==> src/rtl/mmu_xlate_if.sv <==
// Request/response handshake bundle for the mmu_xlate translation stage.
interface mmu_xlate_if;
    logic        req_valid;
    logic        req_ready;
    logic [31:0] req_vaddr;
    logic [1:0]  req_type;

    logic        rsp_valid;
    logic        rsp_ready;
    logic [31:0] rsp_paddr;
    logic [1:0]  rsp_mat;
    logic        rsp_exc;
    logic [5:0]  rsp_ecode;
    logic [31:0] rsp_vaddr;

    // Requester / response consumer side
    modport master (
        output req_valid, req_vaddr, req_type, rsp_ready,
        input  req_ready, rsp_valid, rsp_paddr, rsp_mat, rsp_exc, rsp_ecode, rsp_vaddr
    );

    // Translation stage side
    modport slave (
        input  req_valid, req_vaddr, req_type, rsp_ready,
        output req_ready, rsp_valid, rsp_paddr, rsp_mat, rsp_exc, rsp_ecode, rsp_vaddr
    );
endinterface

==> src/rtl/mmu_xlate.sv <==
// Two-stage virtual-to-physical address translation: direct mode, DMW windows
// or TLB page lookup. S1 snapshots the mode decision and the matching TLB half,
// S2 forms paddr/MAT/exception and holds them under back-pressure.
module mmu_xlate #(
    parameter int unsigned ENTRY_NUM = 16,
    parameter int unsigned IDX_WID   = 4
) (
    input  logic                    clk,
    input  logic                    rstn,
    input  logic                    flush,
    input  logic [1:0]              cur_plv,
    input  logic [9:0]              cur_asid,
    input  logic                    crmd_da,
    input  logic [1:0]              crmd_datm,
    input  logic [31:0]             dmw0,
    input  logic [31:0]             dmw1,
    input  logic [ENTRY_NUM*89-1:0] lookup,
    mmu_xlate_if.slave              bus
);

    typedef struct packed {
        logic [19:0] ppn;
        logic [1:0]  plv;
        logic [1:0]  mat;
        logic        d;
        logic        v;
    } tlb_phy_t;

    // Flat lookup layout per entry, MSB first: e, g, vppn, ps, asid, phy[1], phy[0]
    typedef struct packed {
        logic          e;
        logic          g;
        logic [18:0]   vppn;
        logic [5:0]    ps;
        logic [9:0]    asid;
        tlb_phy_t [1:0] phy;
    } tlb_entry_t;

    localparam int unsigned ENTRY_W = $bits(tlb_entry_t);

    typedef enum logic [1:0] {MODE_DA, MODE_DMW, MODE_TLB} mode_e;

    tlb_entry_t ents [ENTRY_NUM];
    logic [ENTRY_NUM-1:0] match;
    logic                 tlb_hit;
    logic [IDX_WID-1:0]   hit_idx;
    tlb_entry_t           sel;
    logic                 odd;
    tlb_phy_t             phy_sel;

    logic        dmw0_hit, dmw1_hit;
    logic        dmw_unused;
    mode_e       mode_d;
    logic [2:0]  seg_d;
    logic [1:0]  dmat_d;

    logic        s1_free, s2_adv, req_fire;

    logic        s1_v_q;
    logic [31:0] s1_vaddr_q;
    logic [1:0]  s1_type_q;
    logic [1:0]  s1_plv_q;
    mode_e       s1_mode_q;
    logic [2:0]  s1_seg_q;
    logic [1:0]  s1_dmat_q;
    logic        s1_hit_q;
    logic        s1_ps21_q;
    tlb_phy_t    s1_phy_q;

    logic        s2_v_q;
    logic [31:0] s2_paddr_q, s2_paddr_d;
    logic [1:0]  s2_mat_q, s2_mat_d;
    logic        s2_exc_q, s2_exc_d;
    logic [5:0]  s2_ecode_q, s2_ecode_d;
    logic [31:0] s2_vaddr_q;

    assign dmw_unused = ^{dmw0[28], dmw0[24:6], dmw0[2:1], dmw1[28], dmw1[24:6], dmw1[2:1]};

    assign s2_adv        = ~s2_v_q | bus.rsp_ready;
    assign s1_free       = ~s1_v_q | s2_adv;
    assign bus.req_ready = s1_free & ~flush;
    assign req_fire      = bus.req_valid & bus.req_ready;

    // Unpack the entry vector and compute per-entry match against the request
    always_comb begin
        for (int unsigned i = 0; i < ENTRY_NUM; i++) begin
            ents[i]  = lookup[i*ENTRY_W +: ENTRY_W];
            match[i] = ents[i].e & (ents[i].g | (ents[i].asid == cur_asid)) &
                       (((ents[i].ps == 6'd12) & (ents[i].vppn == bus.req_vaddr[31:13])) |
                        ((ents[i].ps == 6'd21) & (ents[i].vppn[18:9] == bus.req_vaddr[31:22])));
        end
    end

    // Lowest-index match wins; select the odd/even physical half
    always_comb begin
        tlb_hit = 1'b0;
        hit_idx = '0;
        for (int unsigned i = 0; i < ENTRY_NUM; i++) begin
            if (match[i] && !tlb_hit) begin
                tlb_hit = 1'b1;
                hit_idx = IDX_WID'(i);
            end
        end
        sel     = ents[hit_idx];
        odd     = (sel.ps == 6'd12) ? bus.req_vaddr[12] : bus.req_vaddr[21];
        phy_sel = tlb_hit ? (odd ? sel.phy[1] : sel.phy[0]) : '0;
    end

    // Mode decision at accept: DA > DMW0 > DMW1 > TLB
    always_comb begin
        dmw0_hit = (bus.req_vaddr[31:29] == dmw0[31:29]) &&
                   (((cur_plv == 2'd0) && dmw0[0]) || ((cur_plv == 2'd3) && dmw0[3]));
        dmw1_hit = (bus.req_vaddr[31:29] == dmw1[31:29]) &&
                   (((cur_plv == 2'd0) && dmw1[0]) || ((cur_plv == 2'd3) && dmw1[3]));
        mode_d = MODE_TLB;
        seg_d  = '0;
        dmat_d = '0;
        if (crmd_da) begin
            mode_d = MODE_DA;
            dmat_d = crmd_datm;
        end else if (dmw0_hit) begin
            mode_d = MODE_DMW;
            seg_d  = dmw0[27:25];
            dmat_d = dmw0[5:4];
        end else if (dmw1_hit) begin
            mode_d = MODE_DMW;
            seg_d  = dmw1[27:25];
            dmat_d = dmw1[5:4];
        end
    end

    // S2 result formation from the S1 snapshot
    always_comb begin
        s2_paddr_d = s1_vaddr_q;
        s2_mat_d   = s1_dmat_q;
        s2_exc_d   = 1'b0;
        s2_ecode_d = '0;
        case (s1_mode_q)
            MODE_DA:  ;
            MODE_DMW: s2_paddr_d = {s1_seg_q, s1_vaddr_q[28:0]};
            default: begin
                s2_mat_d   = s1_phy_q.mat;
                s2_paddr_d = s1_ps21_q ? {s1_phy_q.ppn[19:9], s1_vaddr_q[20:0]}
                                       : {s1_phy_q.ppn, s1_vaddr_q[11:0]};
                if (!s1_hit_q) begin
                    s2_paddr_d = '0;
                    s2_exc_d   = 1'b1;
                    s2_ecode_d = 6'h3F;
                end else if (!s1_phy_q.v) begin
                    s2_exc_d   = 1'b1;
                    s2_ecode_d = (s1_type_q == 2'd0) ? 6'h03 :
                                 (s1_type_q == 2'd2) ? 6'h02 : 6'h01;
                end else if (s1_plv_q > s1_phy_q.plv) begin
                    s2_exc_d   = 1'b1;
                    s2_ecode_d = 6'h07;
                end else if ((s1_type_q == 2'd2) && !s1_phy_q.d) begin
                    s2_exc_d   = 1'b1;
                    s2_ecode_d = 6'h04;
                end
            end
        endcase
    end

    // Pipeline registers: S1 capture on accept, S2 load on advance, flush kills both
    always_ff @(posedge clk or negedge rstn) begin
        if (!rstn) begin
            s1_v_q     <= 1'b0;
            s1_vaddr_q <= '0;
            s1_type_q  <= '0;
            s1_plv_q   <= '0;
            s1_mode_q  <= MODE_DA;
            s1_seg_q   <= '0;
            s1_dmat_q  <= '0;
            s1_hit_q   <= 1'b0;
            s1_ps21_q  <= 1'b0;
            s1_phy_q   <= '0;
            s2_v_q     <= 1'b0;
            s2_paddr_q <= '0;
            s2_mat_q   <= '0;
            s2_exc_q   <= 1'b0;
            s2_ecode_q <= '0;
            s2_vaddr_q <= '0;
        end else if (flush) begin
            s1_v_q <= 1'b0;
            s2_v_q <= 1'b0;
        end else begin
            if (s2_adv) begin
                s2_v_q <= s1_v_q;
                if (s1_v_q) begin
                    s2_paddr_q <= s2_paddr_d;
                    s2_mat_q   <= s2_mat_d;
                    s2_exc_q   <= s2_exc_d;
                    s2_ecode_q <= s2_ecode_d;
                    s2_vaddr_q <= s1_vaddr_q;
                end
            end
            if (s1_free) begin
                s1_v_q <= req_fire;
                if (req_fire) begin
                    s1_vaddr_q <= bus.req_vaddr;
                    s1_type_q  <= bus.req_type;
                    s1_plv_q   <= cur_plv;
                    s1_mode_q  <= mode_d;
                    s1_seg_q   <= seg_d;
                    s1_dmat_q  <= dmat_d;
                    s1_hit_q   <= tlb_hit;
                    s1_ps21_q  <= (sel.ps == 6'd21);
                    s1_phy_q   <= phy_sel;
                end
            end
        end
    end

    assign bus.rsp_valid = s2_v_q;
    assign bus.rsp_paddr = s2_paddr_q;
    assign bus.rsp_mat   = s2_mat_q;
    assign bus.rsp_exc   = s2_exc_q;
    assign bus.rsp_ecode = s2_ecode_q;
    assign bus.rsp_vaddr = s2_vaddr_q;

endmodule

==> src/flat_wrapper.sv <==
// flat-port wrapper written by rule: the top's interface ports become plain ports
module mmu_xlate_flat 
#(
    parameter int unsigned ENTRY_NUM = 16,
    parameter int unsigned IDX_WID   = 4
)
  (clk, rstn, flush, cur_plv, cur_asid, crmd_da, crmd_datm, dmw0, dmw1, lookup, bus_req_valid, bus_req_vaddr, bus_req_type, bus_rsp_ready, bus_req_ready, bus_rsp_valid, bus_rsp_paddr, bus_rsp_mat, bus_rsp_exc, bus_rsp_ecode, bus_rsp_vaddr);
  mmu_xlate_if bus_i ();
  input  logic clk;
  input  logic rstn;
  input  logic flush;
  input  logic [1:0] cur_plv;
  input  logic [9:0] cur_asid;
  input  logic crmd_da;
  input  logic [1:0] crmd_datm;
  input  logic [31:0] dmw0;
  input  logic [31:0] dmw1;
  input  logic [ENTRY_NUM*89-1:0] lookup;
  input wire logic [$bits(bus_i.req_valid)-1:0] bus_req_valid;
  input wire logic [$bits(bus_i.req_vaddr)-1:0] bus_req_vaddr;
  input wire logic [$bits(bus_i.req_type)-1:0] bus_req_type;
  input wire logic [$bits(bus_i.rsp_ready)-1:0] bus_rsp_ready;
  output wire logic [$bits(bus_i.req_ready)-1:0] bus_req_ready;
  output wire logic [$bits(bus_i.rsp_valid)-1:0] bus_rsp_valid;
  output wire logic [$bits(bus_i.rsp_paddr)-1:0] bus_rsp_paddr;
  output wire logic [$bits(bus_i.rsp_mat)-1:0] bus_rsp_mat;
  output wire logic [$bits(bus_i.rsp_exc)-1:0] bus_rsp_exc;
  output wire logic [$bits(bus_i.rsp_ecode)-1:0] bus_rsp_ecode;
  output wire logic [$bits(bus_i.rsp_vaddr)-1:0] bus_rsp_vaddr;
  assign bus_i.req_valid = bus_req_valid;
  assign bus_i.req_vaddr = bus_req_vaddr;
  assign bus_i.req_type = bus_req_type;
  assign bus_i.rsp_ready = bus_rsp_ready;
  assign bus_req_ready = bus_i.req_ready;
  assign bus_rsp_valid = bus_i.rsp_valid;
  assign bus_rsp_paddr = bus_i.rsp_paddr;
  assign bus_rsp_mat = bus_i.rsp_mat;
  assign bus_rsp_exc = bus_i.rsp_exc;
  assign bus_rsp_ecode = bus_i.rsp_ecode;
  assign bus_rsp_vaddr = bus_i.rsp_vaddr;
  mmu_xlate #(.ENTRY_NUM(ENTRY_NUM), .IDX_WID(IDX_WID)) u_core (.clk(clk), .rstn(rstn), .flush(flush), .cur_plv(cur_plv), .cur_asid(cur_asid), .crmd_da(crmd_da), .crmd_datm(crmd_datm), .dmw0(dmw0), .dmw1(dmw1), .lookup(lookup), .bus(bus_i));
endmodule
==> config.mk <==
export PLATFORM = asap7
export DESIGN_NAME = mmu_xlate_flat
export DESIGN_NICKNAME = d
export VERILOG_FILES = /design/src/rtl/mmu_xlate_if.sv /design/src/rtl/mmu_xlate.sv /design/src/flat_wrapper.sv
export SDC_FILE = /design/constraint.sdc
export NUM_CORES = 2
export LEC_CHECK = 0
export ABC_AREA = 1
export BUFFER_PORTS_ARGS = -buffer_cell BUFx2_ASAP7_75t_R
export CAP_MARGIN = 5
export CORE_AREA = 1.2 1.2 53.8 54
export CORNER = TC
export CTS_CLUSTER_SIZE = 40
export DETAILED_ROUTE_END_ITERATION = 16
export DIE_AREA = 0 0 55 55.2
export PLACE_DENSITY = 0.45
export SYNTH_ARGS = -nofsm -noshare
export SYNTH_HDL_FRONTEND = slang
export SYNTH_SLANG_ARGS = --single-unit
==> constraint.sdc <==
# times in ps, capacitances in fF
create_clock -name clk -period 610 [get_ports clk]
set_clock_uncertainty 5 [all_clocks]
set_input_delay 61 -clock clk [delete_from_list [all_inputs] [get_ports clk]]
set_output_delay 61 -clock clk [all_outputs]
set_load 10 [all_outputs]
Yosys cells after proc, flatten, opt, wreduce, memory -nomap -nowiden
Cells that the tools add are included.
{"block": "totals", "regBits": 146, "input_bits": 1542, "out_inout_bits": 75, "elab_cells": 327}
{"block": "op_classes", "magnitude_cmp": 2, "eq_ne": 87, "mux": 66, "bitwise_logic": 104, "n_reduce_logical": 48}
{"cell": "$bmux W89 S4", "n": 1}
{"cell": "$eq A10 B10 Y1", "n": 32}
{"cell": "$eq A19 B19 Y1", "n": 16}
{"cell": "$mux W68", "n": 2}
{"cell": "$eq A6 B4 Y1 const B", "n": 17}
{"cell": "$eq A6 B5 Y1 const B", "n": 17}
{"cell": "$and A1 B1 Y1", "n": 66}
{"cell": "$pmux W32 S2", "n": 1}
{"cell": "$mux W26", "n": 2}
{"cell": "$or A1 B1 Y1", "n": 34}
{"cell": "$mux W32", "n": 1}
{"cell": "$mux W4", "n": 8}
{"cell": "$mux W6", "n": 5}
{"cell": "$mux W1", "n": 27}
{"cell": "$mux W3", "n": 8}
{"cell": "$logic_and A1 B1 Y1", "n": 22}
{"cell": "$mux W21", "n": 1}
{"cell": "$mux W2", "n": 10}
{"cell": "$logic_not A1 Y1", "n": 16}
{"cell": "$eq A3 B3 Y1", "n": 2}
{"cell": "$logic_not A2 Y1", "n": 3}
{"cell": "$reduce_and A3 Y1", "n": 2}
{"cell": "$ge A5 B5 Y1 const B", "n": 1}
{"cell": "$not A4 Y5", "n": 1}
{"cell": "7 further kinds", "n": 12}

Logic depth before layout (Yosys ltp)
{"block": "depth", "ltp_word": 58, "depth_mapped": 31, "depth_no_buf": 27}

Least setup slack after synthesis
No wires, ideal clock.
{"block": "synth_path", "path_type": "input -> register", "startpoint": "in cur_asid[6]", "endpoint": "reg u_core.s1_phy_q[18] (netlist bit)", "setup_time_ps": 24.9, "arrival_time_ps": 597.1, "required_time_ps": 580.1, "slack_ps": -17.0, "stages": 28, "n_path_buf": 5, "cell_sequence": "BUFx6f -> BUFx6f -> XOR2x1 -> NOR2x1 -> INVx2 -> OAI21x1 -> NAND2x1 -> NOR2x1 -> NOR2x2 -> NAND2x2 -> INVx4 -> AND3x4 -> NAND2x2 -> NOR2x2 -> INVx3 -> BUFx4f -> NAND3x1 -> NAND3x1 -> NOR2x1 -> NOR3x2 -> NOR2x2 -> INVx2 -> OAI21x1 -> BUFx6f -> NAND2x2 -> BUFx6f -> OAI21x1 -> OAI21x1"}
{"block": "synth_via", "elab_chain_cells": 58}
{"element": "from (decl)", "line": "flat_wrapper.sv:13", "source": "input logic [9:0] cur_asid;"}
{"element": "$eq A10 B10 Y1", "line": "mmu_xlate.sv:88", "source": "match[i] = ents[i].e & (ents[i].g | (ents[i].asid == cur_asid)) &"}
{"element": "$or A1 B1 Y1", "line": "mmu_xlate.sv:88"}
{"element": "$and A1 B1 Y1 (2 in a row)", "line": "mmu_xlate.sv:88"}
{"element": "$mux W1", "line": "mmu_xlate.sv:99", "source": "if (match[i] && !tlb_hit) begin"}
{"element": "$logic_not A1 Y1", "line": "mmu_xlate.sv:99"}
{"element": "$logic_and A1 B1 Y1", "line": "mmu_xlate.sv:99"}
{"element": "$mux W1", "line": "mmu_xlate.sv:99"}
{"element": "$logic_not A1 Y1", "line": "mmu_xlate.sv:99"}
{"element": "[... 40 more ...]"}
{"element": "$mux W4", "line": "mmu_xlate.sv:99"}
{"element": "$not A4 Y5 (implied by the code)", "line": "mmu_xlate.sv:104", "source": "sel = ents[hit_idx];"}
{"element": "$bmux W89 S4", "line": "mmu_xlate.sv:104"}
{"element": "$mux W68 (implied by the code) (2 in a row)", "line": "mmu_xlate.sv:104"}
{"element": "$eq A6 B4 Y1", "line": "mmu_xlate.sv:105", "source": "odd = (sel.ps == 6'd12) ? bus.req_vaddr[12] : bus.req_vaddr[21];"}
{"element": "$mux W1", "line": "mmu_xlate.sv:105"}
{"element": "$mux W26", "line": "mmu_xlate.sv:106", "source": "phy_sel = tlb_hit ? (odd ? sel.phy[1] : sel.phy[0]) : '0;"}
{"element": "$mux W26 *", "line": "mmu_xlate.sv:106"}
{"element": "to (signal assigned)", "line": "mmu_xlate.sv:208", "source": "s1_phy_q <= phy_sel;"}
{"element": "to (decl)", "line": "mmu_xlate.sv:68", "source": "tlb_phy_t s1_phy_q;"}
Mark *: on every way between the ends. The rest lies on a longest branch, timed or not. The select of a mux whose other input is x is not followed.
A chain may end at the register's enable or synchronous reset.

Worst setup path after layout
{"block": "layout_path", "startpoint": "in bus_req_vaddr[21]", "endpoint": "reg u_core.s1_phy_q[3] (netlist bit)"}
{"block": "layout_via", "elab_chain_cells": 58}
{"element": "from (decl)", "line": "flat_wrapper.sv:20", "source": "input wire logic [$bits(bus_i.req_vaddr)-1:0] bus_req_vaddr;"}
{"element": "$eq A19 B19 Y1", "line": "mmu_xlate.sv:89", "source": "(((ents[i].ps == 6'd12) & (ents[i].vppn == bus.req_vaddr[31:13])) |"}
{"element": "$and A1 B1 Y1", "line": "mmu_xlate.sv:89"}
{"element": "$or A1 B1 Y1", "line": "mmu_xlate.sv:89"}
{"element": "$and A1 B1 Y1", "line": "mmu_xlate.sv:88"}
{"element": "$mux W1", "line": "mmu_xlate.sv:99"}
{"element": "$logic_not A1 Y1", "line": "mmu_xlate.sv:99"}
{"element": "$logic_and A1 B1 Y1", "line": "mmu_xlate.sv:99"}
{"element": "$mux W1", "line": "mmu_xlate.sv:99"}
{"element": "[... 41 more ...]"}
{"element": "$mux W4", "line": "mmu_xlate.sv:99"}
{"element": "$not A4 Y5 (implied by the code)", "line": "mmu_xlate.sv:104"}
{"element": "$bmux W89 S4", "line": "mmu_xlate.sv:104"}
{"element": "$mux W68 (implied by the code) (2 in a row)", "line": "mmu_xlate.sv:104"}
{"element": "$eq A6 B4 Y1", "line": "mmu_xlate.sv:105"}
{"element": "$mux W1", "line": "mmu_xlate.sv:105"}
{"element": "$mux W26", "line": "mmu_xlate.sv:106"}
{"element": "$mux W26 *", "line": "mmu_xlate.sv:106"}
Marked as above.

==> metrics.txt <==
Compound-Gate Fraction of Synth Area=0.367; failing checks=negative setup slack; top-level I/O count=1617; vias in the first global route=41.0k; Final Util=0.210; vias per cell=7.31; Unique masters post-synth=51; minimum clock period=642 ps; P per Cell Area=2750 nW/um^2; CP arrival=696 ps; RSZ-0062 raised after global routing=true; GRT overflow=0; Critical Path RT=663 ps; adder-cell share of the synthesized area=0.000330; Slew @ Worst Pin=218 ps; Clk Latency, worst-skew pair=71 ps; Crit Path Max Fanout=48; total CTS buffers=17; Initial Util=0.144; Yosys reg bits=144; Total Routing Usage GR=0.102; total wire length=27300 um; core area=2770 um^2; post-route antenna net violation count=0; top-area cell type share of the netlist area=0.194; CTS tree=done; slowest cell delay on critical path=40 ps; min-delay worst type=input port to asynchronous set/reset pin; first-pass iteration count of the detailed router=4; clock root cell=BUFx16f; Non-Filler Cell Area, Final=581 um^2; Ys Warns=1; Slew Viols, Final=0; crit end category=flop; area delta synth->final=46.2%; largest net degree at the start of global routing=87; crit path from=bus_req_vaddr[21]; main combinational cell family by area after synthesis=compound AO/OA/AOI/OAI gates; Worst Setup Slack post-DPL=-129 ps; Final TNS setup=-566 ps; gpl congestion=0.628; register area share after synthesis=0.137; crit share post-route=1.05; Antenna diodes=0; DRC=0; row count=195; # clock sinks=144; xor-xnor portion of the synthesized cell area=0.116; routed len/inst=4.37 um; CTS max path bufs=2; Die Wd=55 um; P_leak=511 nW; fmax=1.56 GHz; Final Hold Violating Endpoints=0; nature of the critical path startpoint=input port; Worst VDD drop=2.76 mV; via count=45.6k; asr flop ratio synth=1.00; IO buf count=1572; Critical R2R Launch=u_core.s1_mode_q[1]; Worst-path clk slew=14 ps; die height=55.2 um; Iteration-0 DRC Markers=765; CTS H-Tree Depth=4; simple-gate portion of the synthesized area=0.268; Synth area leaders=AO21x1, DFFASRHQNx1, NAND2x1; die area=3040 um^2; Placed Area=556 um^2; slowest CP cell=AO21x1; Gate Count Post-Synth=3669; largest area contributor in the netlist=AO21x1; share of cells above drive strength 1=0.460; final setup margin=-32.3 ps; first-pass GRT wire length=34500 um; cell family with most CP delay=compound AO/OA/AOI/OAI gates; Rel. slew slack=0.319; fin nets=7176; max_cap viols=0; status=complete, but fails checks; CP bufs+invs=8; Final Setup Violations=26; Min Hold Slack=11.9 ps; Setup CP Type=input port to flop; Post-Syn Area=397 um^2; Post-synth top flop=DFFASRHQNx1; syn avg cell area=0.108 um^2; DPL Wire Length=24100 um
-- kinds of logic (layout without fill, tap and decap cells) --
family | Yosys count | after routing
other | 1 | 144
buffers and inverters | 682 | 2517
AOI/OAI and AO/OA | 1438 | 1438
DFF | 144 | 144
xor gates and xnor gates | 284 | 284
and+or+nand+nor | 1119 | 1119
adders and majority gates | 1 | 1
-- power breakdown --
group,internal [mW],leakage (nW),switching [mW]
logic,0.409,474,0.458
registers,0.262,23.0,0.0205
clock network,0.295,14.2,0.154
total,0.967,511,0.632
-- layer usage --
layer / wire length (um) / vias up / global-route usage
M7: 0 / - / 0
M6: 0 / 0 / 0
M5: 2070 / 4 / 0.0427
M4: 3330 / 917 / 0.0508
M3: 12400 / 3779 / 0.200
M2: 9470 / 24600 / 0.204
M1: - / 16300 / -
-- flip-flops by register name (all words and copies together), names as in the netlist, 2 cells and up --
signal / count
u_core.s1_type_q: 2
u_core.bus.rsp_ecode: 4
u_core.bus.rsp_vaddr: 32
u_core.s1_dmat_q: 2
u_core.s1_phy_q: 26
u_core.s1_vaddr_q: 32
u_core.s1_seg_q: 3
u_core.bus.rsp_paddr: 32
u_core.bus.rsp_mat: 2
u_core.s1_mode_q: 2
u_core.s1_plv_q: 2
-- synth_stat cells (4+ instances only) --
| cell | number |
|---|---|
| OAI21x1 | 149 |
| AO21x1 | 880 |
| BUFx3 | 20 |
| OR4x1 | 11 |
| INVx3 | 5 |
| XNOR2x1 | 23 |
| AO221x1 | 23 |
| NOR3x1 | 25 |
| BUFx4f | 12 |
| XOR2x2 | 137 |
| AOI21x1 | 205 |
| AO22x1 | 37 |
| OA22x2 | 5 |
| NOR2x2 | 7 |
| BUFx6f | 43 |
| AOI22x1 | 50 |
| AND2x2 | 34 |
| INVx4 | 7 |
| NOR2x1 | 282 |
| BUFx2 | 222 |
| DFFASRHQNx1 | 144 |
| NAND2x1 | 305 |
| XNOR2x2 | 118 |
| OA211x2 | 9 |
| NAND3x1 | 45 |
| OR5x1 | 6 |
| OR3x1 | 33 |
| AND4x1 | 62 |
| OAI22x1 | 22 |
| AOI211x1 | 7 |
| OR2x2 | 29 |
| BUFx12f | 4 |
| NAND2x2 | 8 |
| AND3x1 | 256 |
| AND5x1 | 11 |
| INVx2 | 10 |
| XOR2x1 | 6 |
| INVx1 | 355 |
| OA21x2 | 43 |
-- cells in the final DEF (no fill, tap or decap), drive strengths merged, types with 5 or more instances in the layout --
cell type and n:
AOI22 50, AO221 23, OR3 33, OAI22 22, OAI21 149, DFFASRHQN 144, AND4 62, AOI211 7
AOI21 205, XNOR2 141, BUF 2124, AO22 38, OR4 11, AND5 11, NAND3 48, NOR2 289
AND3 257, OA22 5, NAND2 313, OR5 6, XOR2 143, NOR3 26, TIEHI 144, OA21 43
INV 389, AND2 34, AO21 880, OA211 9, OR2 29
-- through the flow --
| step | power [mW] | std cells |
|---|---|---|
| global route | 1.65 | 6234 |
| global placement | 1.14 | 6114 |
| CTS | 1.61 | 6206 |
| finish | 1.60 | 6234 |
| floorplan | 0.795 | 3812 |
| detailed placement | 1.14 | 6114 |
-- cell type report --
class                      count  area [um^2]
fill                       12700         2190
multi-input combinational   2842          300
timing repair buffer        2105          175
sequential                   144         54.6
inverter                     378         17.7
tap                          587         17.1
clock buffer                  19         7.60
tie                          144         6.30
clock inverter                13         2.27
timing repair inverter         2        0.146
-- path summary, 6_finish.rpt --
kind / to / slack, ps / cells past startpoint
max in group asynchronous: u_core.s1_phy_q[2] / 442 / 3
hold reg to reg: u_core.bus.rsp_valid / 54 / 1
hold / removal: u_core.bus.rsp_vaddr[3] / 12 / 2
setup reg to reg: u_core.bus.rsp_paddr[4] / 235 / 3
min in group clk: u_core.s1_type_q[1] / 14 / 2
setup / recovery: u_core.s1_phy_q[3] / -32 / 26
-- timing repair --
item,in CTS,in global routing
setup endpoints to repair,26,26
setup buffers,41,17
pin swaps,74,42
gates cloned,5,11
hold endpoints to repair,35,0
hold buffers,14,0
gates resized for setup,111,54
Power figures use the tool's default switching activity.
